### src/rtl/booth_mul_seq_if.sv
// Start/busy/done handshake and product bus for booth_mul_seq.
// The master drives start and operands; the slave returns status and the product halves.
interface booth_mul_seq_if #(
    parameter int unsigned WIDTH = 32
);
    logic             start;
    logic             is_signed;
    logic [WIDTH-1:0] a;
    logic [WIDTH-1:0] b;
    logic             busy;
    logic             done;
    logic [WIDTH-1:0] hi;
    logic [WIDTH-1:0] lo;

    modport master (
        output start, is_signed, a, b,
        input  busy, done, hi, lo
    );

    modport slave (
        input  start, is_signed, a, b,
        output busy, done, hi, lo
    );
endinterface

### src/rtl/booth_mul_seq.sv
// Sequential radix-4 Booth multiplier: one Booth digit per clock, WIDTH/2+1 steps per product.
// Operands are widened by two bits so signed and unsigned share one datapath.
module booth_mul_seq #(
    parameter int unsigned WIDTH = 32
) (
    input logic             clk,
    input logic             clr,
    booth_mul_seq_if.slave  bus
);
    localparam int unsigned E    = WIDTH + 2;
    localparam int unsigned A    = E + 1;
    localparam int unsigned PW   = A + E + 1;
    localparam int unsigned N    = WIDTH / 2 + 1;
    localparam int unsigned CntW = $clog2(N);

    typedef enum logic [1:0] {StIdle, StCalc, StDone} state_e;

    state_e           state_q, state_d;
    logic [CntW-1:0]  cnt_q, cnt_d;
    logic [E-1:0]     m_q, m_d;
    logic [PW-1:0]    p_q, p_d;
    logic [WIDTH-1:0] hi_q, hi_d;
    logic [WIDTH-1:0] lo_q, lo_d;

    logic [E-1:0]     a_ext, b_ext;
    logic [A-1:0]     m1, m2, pp, sum;
    logic [PW-1:0]    p_step;

    assign a_ext = bus.is_signed ? {{2{bus.a[WIDTH-1]}}, bus.a} : {2'b00, bus.a};
    assign b_ext = bus.is_signed ? {{2{bus.b[WIDTH-1]}}, bus.b} : {2'b00, bus.b};
    assign m1    = {m_q[E-1], m_q};
    assign m2    = {m_q, 1'b0};

    // p_q = {accumulator[A], multiplier[E], guard bit}; the low three bits are the Booth triplet.
    always_comb begin
        pp = '0;
        case (p_q[2:0])
            3'b001, 3'b010: pp = m1;
            3'b011:         pp = m2;
            3'b100:         pp = ~m2 + A'(1);
            3'b101, 3'b110: pp = ~m1 + A'(1);
            default:        pp = '0;
        endcase
    end

    assign sum    = p_q[PW-1 -: A] + pp;
    assign p_step = {{2{sum[A-1]}}, sum, p_q[E:2]};

    always_comb begin
        state_d = state_q;
        cnt_d   = cnt_q;
        m_d     = m_q;
        p_d     = p_q;
        hi_d    = hi_q;
        lo_d    = lo_q;
        unique case (state_q)
            StIdle, StDone: begin
                state_d = StIdle;
                if (bus.start) begin
                    state_d = StCalc;
                    cnt_d   = '0;
                    m_d     = a_ext;
                    p_d     = {{A{1'b0}}, b_ext, 1'b0};
                end
            end
            StCalc: begin
                p_d   = p_step;
                cnt_d = cnt_q + CntW'(1);
                if (cnt_q == CntW'(N - 1)) begin
                    state_d = StDone;
                    // Product sits just above the guard bit once the multiplier is shifted out.
                    hi_d    = p_step[2*WIDTH:WIDTH+1];
                    lo_d    = p_step[WIDTH:1];
                end
            end
            default: state_d = StIdle;
        endcase
    end

    always_ff @(posedge clk or negedge clr) begin
        if (!clr) begin
            state_q <= StIdle;
            cnt_q   <= '0;
            m_q     <= '0;
            p_q     <= '0;
            hi_q    <= '0;
            lo_q    <= '0;
        end else begin
            state_q <= state_d;
            cnt_q   <= cnt_d;
            m_q     <= m_d;
            p_q     <= p_d;
            hi_q    <= hi_d;
            lo_q    <= lo_d;
        end
    end

    assign bus.busy = (state_q == StCalc);
    assign bus.done = (state_q == StDone);
    assign bus.hi   = hi_q;
    assign bus.lo   = lo_q;
endmodule
### src/flat_wrapper.sv
// flat-port wrapper written by rule: the top's interface ports become plain ports
module booth_mul_seq_flat 
#(
    parameter int unsigned WIDTH = 32
)
  (clk, clr, bus_start, bus_is_signed, bus_a, bus_b, bus_busy, bus_done, bus_hi, bus_lo);
  booth_mul_seq_if #(.WIDTH(WIDTH)) bus_i ();
  input logic clk;
  input logic clr;
  input wire logic [$bits(bus_i.start)-1:0] bus_start;
  input wire logic [$bits(bus_i.is_signed)-1:0] bus_is_signed;
  input wire logic [$bits(bus_i.a)-1:0] bus_a;
  input wire logic [$bits(bus_i.b)-1:0] bus_b;
  output wire logic [$bits(bus_i.busy)-1:0] bus_busy;
  output wire logic [$bits(bus_i.done)-1:0] bus_done;
  output wire logic [$bits(bus_i.hi)-1:0] bus_hi;
  output wire logic [$bits(bus_i.lo)-1:0] bus_lo;
  assign bus_i.start = bus_start;
  assign bus_i.is_signed = bus_is_signed;
  assign bus_i.a = bus_a;
  assign bus_i.b = bus_b;
  assign bus_busy = bus_i.busy;
  assign bus_done = bus_i.done;
  assign bus_hi = bus_i.hi;
  assign bus_lo = bus_i.lo;
  booth_mul_seq #(.WIDTH(WIDTH)) u_core (.clk(clk), .clr(clr), .bus(bus_i));
endmodule
### config.mk
export PLATFORM = ihp-sg13g2
export DESIGN_NAME = booth_mul_seq_flat
export DESIGN_NICKNAME = d
export VERILOG_FILES = /design/src/rtl/booth_mul_seq_if.sv /design/src/rtl/booth_mul_seq.sv /design/src/flat_wrapper.sv
export SDC_FILE = /design/constraint.sdc
export NUM_CORES = 1
export LEC_CHECK = 0
export BUFFER_PORTS_ARGS = -buffer_cell sg13g2_buf_2
export CAP_MARGIN = 10
export CORE_MARGIN = 20
export CORE_UTILIZATION = 64
export DETAILED_ROUTE_END_ITERATION = 6
export PLACE_DENSITY = 0.88
export SYNTH_ARGS = -nofsm -noshare
export SYNTH_HDL_FRONTEND = slang
export SYNTH_SLANG_ARGS = --single-unit
### constraint.sdc
create_clock -name clk -period 9.35 [get_ports clk]
set_input_delay 1.87 -clock clk [delete_from_list [all_inputs] [get_ports clk]]
set_output_delay 1.87 -clock clk [all_outputs]
set_load 0.02 [all_outputs]
==> metrics.cfg, run 1 <==
[run_status]
outcome=complete, but fails checks
failed_checks=fanout limit

[sta]
hold_viol=0
period_share_pct=43.2
rsz0062_at_grt=no
drv_slew=0
clock_skew_ns=0.0171
tightestPinTransition_ns=0.462
fmax_mhz=247
finalSetupTns_ns=0
drv_fanout=1
relSlewSlack_pct=81.6
setup_viol=0
period_needed_ns=4.04

[synth]
synth-simple-area-share_pct=23.0
synth_compound_area_share_pct=18.3
synthFlopType=dfrbpq_1
syn_nets=1409
synth_comb_area_leader=simple AND/OR/NAND/NOR gates
ys_ff_latch=172
netlist_instances=1341
yosysTopAreaCell=dfrbpq_1
synth_top_area_share_pct=42.6
synth_cell_types=37
yosysSeqAreaShare_pct=42.6
netlist_area_um2=19800
synth-xor-area-share_pct=4.18
synthTopCellsByArea=dfrbpq_1, o21ai_1, nand2_1
yosys_warnings=1
synth_mux_area_share_pct=4.95
syn_avg_cell_area_um2=14.8

[route]
drtIter0Drc=748
avgViaCountPerCell=6.99
wl_metal2_mm=22.3
totalWireLength_mm=43.7
first_pass_iters=5
drcViolationCount=0
wl_per_cell_um=28.3
metal4WireLength_mm=3.24
antenna_left=0
wl_metal3_mm=18.1
vias=10800

[die]
die_area_um2=46600
die_x_um=216
tap-cell-count=0
die_h_um=216
io_pins=134
core_area_um2=29900
num_rows=45
initial_core_util_pct=66.3

[layout]
layout_common_cells=nand2_1, o21ai_1, dfrbpq_1, buf_2, buf_1
nNetsFinal=1599
final_common_cell=nand2_1
synthToLayoutAreaGrowth_pct=13.4
n_antenna_cell=0
drive_gt1_share_pct=13.3

[global_route]
grt_overflow=0
antenna_found_initial=0
grt_pass1_vias=10200
grt_pass1_wl_mm=68.3
grt_max_degree=17
gr-usage-all-layers_pct=12.4

[clocking]
cts_sinks=172
cts_made_buffers=49
cts_resized=0
cts_tree=done
cts_setup_buffers=0
clk_latency_ns=0.38
hold_buffers=0
clk_root_buffer_cell=buf_8
htree_levels=5
clk_pin_slew_ns=0.03
cts_buffer_depth=3

[hold_path]
min_path_type=flop to flop

[placement]
place_congestion=0.517
dp_hpwl_mm=32.7
io_buffers=133

[flow_run]
max-cap-violations=0

[setup_path]
worstSetupEndpointType=flop
required_ns=9.60
critPathArrivalTime_ns=4.29
crit_type=flop to flop
crit_path_max_fanout=8
reg2reg_slack_ns=5.31
cp-start-kind=flop

[flip-flops by register name (all words and copies together) (netlist names)]
register / count
u_core.state_q: 2
u_core.m_q: 33
u_core.bus.lo: 32
u_core.bus.hi: 32
u_core.p_q: 68
u_core.cnt_q: 5
[routing by layer]
layer | track usage [%] | part of all wire (%)
Metal5 | 0 | 0.0046
Metal4 | 1.02 | 7.4
Metal3 | 18.0 | 41
Metal2 | 32.2 | 51
[through the flow]
stage | setup WS [ns] | util, % | hold slack, ns | instances | cell area [µm²]
after detailed placement | 5.47 | 69.9 | 0.275 | 1480 | 20900
final | 5.31 | 75.1 | 0.279 | 1541 | 22500
after global routing | 5.06 | 75.1 | 0.298 | 1541 | 22500
after global placement | 5.59 | 69.9 | 0.270 | 1480 | 20900
after CTS | 5.41 | 75.1 | 0.282 | 1541 | 22500
after floorplan | 6.34 | - | 0.263 | 1341 | 19800
[kinds of logic after synthesis]
kind of cell	count (synthesis)
compound gates	358
xor+xnor	57
simple gates	520
flops	172
buf+inv	180
mux	54
[cell type report]
type,count,area (µm²)
fillers,1267,7430
inverters,53,290
multi-input cells,989,10000
flip-flops and latches,172,8430
clock buffers,49,1500
clock inverters,12,65.3
repair buffers,266,2170
[synthesized netlist by cell type (5+ instances only)]
library cell	count
nor2_2	5
buf_4	8
or2_1	12
a21o_1	24
nor4_2	5
mux2_1	54
o21ai_1	178
inv_1	52
nor2_1	73
xor2_1	20
nor4_1	18
buf_2	30
a22oi_1	54
nand3b_1	9
nor3_1	46
nor3_2	6
xnor2_1	37
nand2_1	204
or4_1	9
nand3_1	39
a221oi_1	32
or3_1	7
and3_1	11
nor2b_1	22
buf_1	87
nand4_1	11
dfrbpq_1	172
a21oi_1	65
nand2b_1	19
and2_1	19
[worst paths after layout]
| path | from | end | depth (start not counted) |
|---|---|---|---|
| max in group asynchronous | clr | u_core.m_q[7] | 6 |
| worst max register to register | u_core.m_q[0] | u_core.p_q[66] | 19 |
| worst max-delay path | u_core.m_q[0] | u_core.p_q[66] | 19 |
| worst min-delay path | u_core.bus.hi[7] | u_core.bus.hi[7] | 2 |
| worst min register to register | u_core.bus.hi[7] | u_core.bus.hi[7] | 2 |
| min in group asynchronous | clr | u_core.bus.hi[27] | 1 |
[critical path, stage by stage (launching register included)]
cell and delay (ns):
dfrbpq_1 0.25, nor4_2 0.25, nand3_1 0.40, buf_1 0.25, nor4_2 0.23, nand2b_1 0.09
a221oi_1 0.28, a21oi_2 0.14, o21ai_1 0.13, a21o_2 0.15, nand4_1 0.19, o21ai_1 0.22
nor3_1 0.12, nor3_1 0.19, a22oi_1 0.11, nor3_2 0.17, a221oi_1 0.09, nor3_2 0.24
mux2_1 0.22, or4_1 0.19
Power of run 1 is left out: the tool's default activity adds up to more than one toggle a clock period on the data nets, which glitch-free logic cannot reach.
==> run 2, diff against run 1 <==
Settings changed: ABC_AREA from default to 1, CORE_UTILIZATION 64 to 53, PLACE_DENSITY 0.88 to 0.79.
Clock period 9.35 ns to 3.3 ns, I/O delays scaled along.
==> metrics.cfg, run 2 <==
[die]
io_pins=134  ; unchanged
initial_core_util_pct=54.3  ; -12 points
die_x_um=218  ; +0.93%
die_area_um2=47500  ; +1.9%
tap-cell-count=0  ; unchanged
die_h_um=218  ; +0.93%
core_area_um2=30900  ; +3.3%
num_rows=46  ; +2.2%

[route]
metal4WireLength_mm=1.90  ; -41%
wl_per_cell_um=25.2  ; -11%
vias=8806  ; -18%
avgViaCountPerCell=6.09  ; -13%
antenna_left=0  ; unchanged
wl_metal3_mm=15.8  ; -13%
totalWireLength_mm=36.4  ; -17%
drcViolationCount=0  ; unchanged
drtIter0Drc=431  ; -42%
wl_metal2_mm=18.7  ; -16%
first_pass_iters=4  ; -1

[synth]
synth-simple-area-share_pct=21.8  ; -1.2 points
synth_compound_area_share_pct=14.8  ; -3.5 points
yosys_warnings=1  ; unchanged
yosysTopAreaCell=dfrbpq_1
ys_ff_latch=172  ; unchanged
synth_cell_types=34  ; -8.1%
netlist_instances=1112  ; -17%
synth-xor-area-share_pct=5.19  ; +1.0 points
yosysSeqAreaShare_pct=50.2  ; +7.7 points
synth_mux_area_share_pct=1.74  ; -3.2 points
synthTopCellsByArea=dfrbpq_1, nand2_1, o21ai_1
synth_common_cells=nand2_1, dfrbpq_1, o21ai_1
syn_nets=1180  ; -16%
netlist_area_um2=16800  ; -15%
synth_top_area_share_pct=50.2  ; +7.7 points
synth_most_common_cell=nand2_1
syn_avg_cell_area_um2=15.1  ; +2.2%
synth_comb_area_leader=simple AND/OR/NAND/NOR gates
synthFlopType=dfrbpq_1

[layout]
layout_common_cells=nand2_1, buf_1, dfrbpq_1, buf_2, o21ai_1
final_common_cell=nand2_1
n_antenna_cell=0  ; unchanged
reg_top3=u_core.p_q: 68 flops, u_core.m_q: 33 flops
final_util_pct=67.0  ; -8.2 points
nNetsFinal=1504  ; -5.9%
final.fill_count=1466  ; +16%
synthToLayoutAreaGrowth_pct=23.3
largest_reg_flops=68  ; unchanged
drive_gt1_share_pct=19.3  ; +6.0 points
final_area_um2=20700  ; -7.9%
top_register=u_core.p_q

[setup_path]
cp-start-kind=flop
worstSetupEndpointType=flop
cp_common_cell=nor2_2
required_ns=3.56  ; -6.04 ns
crit_path_max_fanout=4  ; -4
critPathArrivalTime_ns=3.72  ; -0.57 ns
slowest_delay_ns=0.20  ; -0.20 ns
crit_type=flop to flop
cp_slowest_cell=dfrbpq_2

[clocking]
htree_levels=5  ; unchanged
clk_root_buffer_cell=buf_8
hold_buffers=0  ; unchanged
cts_made_buffers=49  ; unchanged
cts_tree=done
cts_sinks=172  ; unchanged
clk_latency_ns=0.38  ; about the same
cts_buffer_depth=3  ; unchanged
clk_pin_slew_ns=0.03  ; about the same

[placement]
dp_hpwl_mm=26.3  ; -20%
post-place-ws_ns=-0.159  ; -5.63 ns
place_congestion=0.537  ; +3.9%
placed_cell_area_um2=18400  ; -12%
io_buffers=133  ; unchanged

[global_route]
grt_pass1_vias=8622  ; -16%
gr-usage-all-layers_pct=9.82  ; -2.6 points
grt_overflow=0  ; unchanged
grt_max_degree=17  ; unchanged
grt_pass1_wl_mm=55.7  ; -18%
antenna_found_initial=0  ; unchanged

[sta]
period_needed_ns=3.46  ; -0.580 ns
drv_slew=0  ; unchanged
clock_skew_ns=0.0160  ; -0.00112 ns
hold_viol=0  ; unchanged
worst_slack_ns=-0.164  ; -5.47 ns
relSlewSlack_pct=88.5  ; +7.0 points
tightestPinTransition_ns=0.288  ; -0.175 ns
fmax_mhz=289  ; +17%
period_share_pct=105  ; +62 points
rsz0062_at_grt=yes
whs_ns=0.284  ; +0.00479 ns
drv_fanout=1  ; unchanged
setup_viol=7  ; +7

[run_status]
outcome=complete, but fails checks
failed_checks=fanout limit, setup timing

[flow_run]
max-cap-violations=0  ; unchanged

[hold_path]
min_path_type=flop to flop

## run 2: cell count changes after synthesis, moves of 12 or more
cell / previous run / this run
a21o_1: 24 / 6
a221oi_1: 32 / 10
and2_1: 19 / 6
buf_1: 87 / 42
buf_2: 30 / 0
inv_1: 52 / 99
mux2_1: 54 / 15
nand2_1: 204 / 253
nor2b_1: 22 / 10
nor3_1: 46 / 3
nor4_1: 18 / 0
o21ai_1: 178 / 138
## run 2: path summary, 6_finish.rpt
kind / startpoint / end / slack [ns] / cells after the start
worst min-delay path: u_core.bus.hi[18] / u_core.bus.hi[18] / 0.28 / 2
min in group asynchronous: clr / u_core.bus.lo[4] / 0.51 / 1
max in group asynchronous: clr / u_core.p_q[49] / 1.89 / 5
worst max register to register: u_core.m_q[0] / u_core.p_q[68] / -0.16 / 36
worst min register to register: u_core.bus.hi[18] / u_core.bus.hi[18] / 0.28 / 2
worst max-delay path: u_core.m_q[0] / u_core.p_q[68] / -0.16 / 36
## run 2: per-stage QoR
step	TNS (ns)	instances
detailed placement	-0.490	1310
global placement	0	1310
CTS	0	1422
floorplan	-0.722	1112
global route	-3.90	1446
finish	-0.543	1446
## run 2: cell type report
| class | instances | area [µm²] | share of cell area (%) |
|---|---|---|---|
| sequential | 172 | 8440 | 40.8 |
| multi-input combinational | 788 | 7500 | 36.2 |
| timing repair buffer | 324 | 2610 | 12.6 |
| clock buffer | 49 | 1500 | 7.27 |
| inverter | 101 | 570 | 2.75 |
| clock inverter | 12 | 65.3 | 0.316 |
## run 2: timing repair
action                                  CTS  global route
setup buffers                            51            40
endpoints found under the setup margin    7            23
pin swaps                                14            48
resized for setup                        12            52
## run 2: worst max-delay path, delay by kind of cell (launching register included)
kind | cells | cell delay, ns
AOI/OAI and AO/OA | 1 | 0.07
DFF | 1 | 0.20
buffers and inverters | 2 | 0.19
xor gates and xnor gates | 1 | 0.12
and+or+nand+nor | 32 | 2.76
## run 2: kinds of logic (layout without fill, tap and decap cells)
family                    Yosys count  in the layout
DFF                               172            172
muxes                              16             16
xor gates and xnor gates           60             60
and+or+nand+nor                   456            456
AOI/OAI and AO/OA                 256            256
buffers and inverters             152            486
## run 2: per-layer routing
layer	global-route usage, %	vias to the layer above
Metal1	-	4468
Metal5	0	-
Metal3	15.6	342
Metal2	24.0	3994
Metal4	0.657	2
Power of run 2 is left out for the same reason.
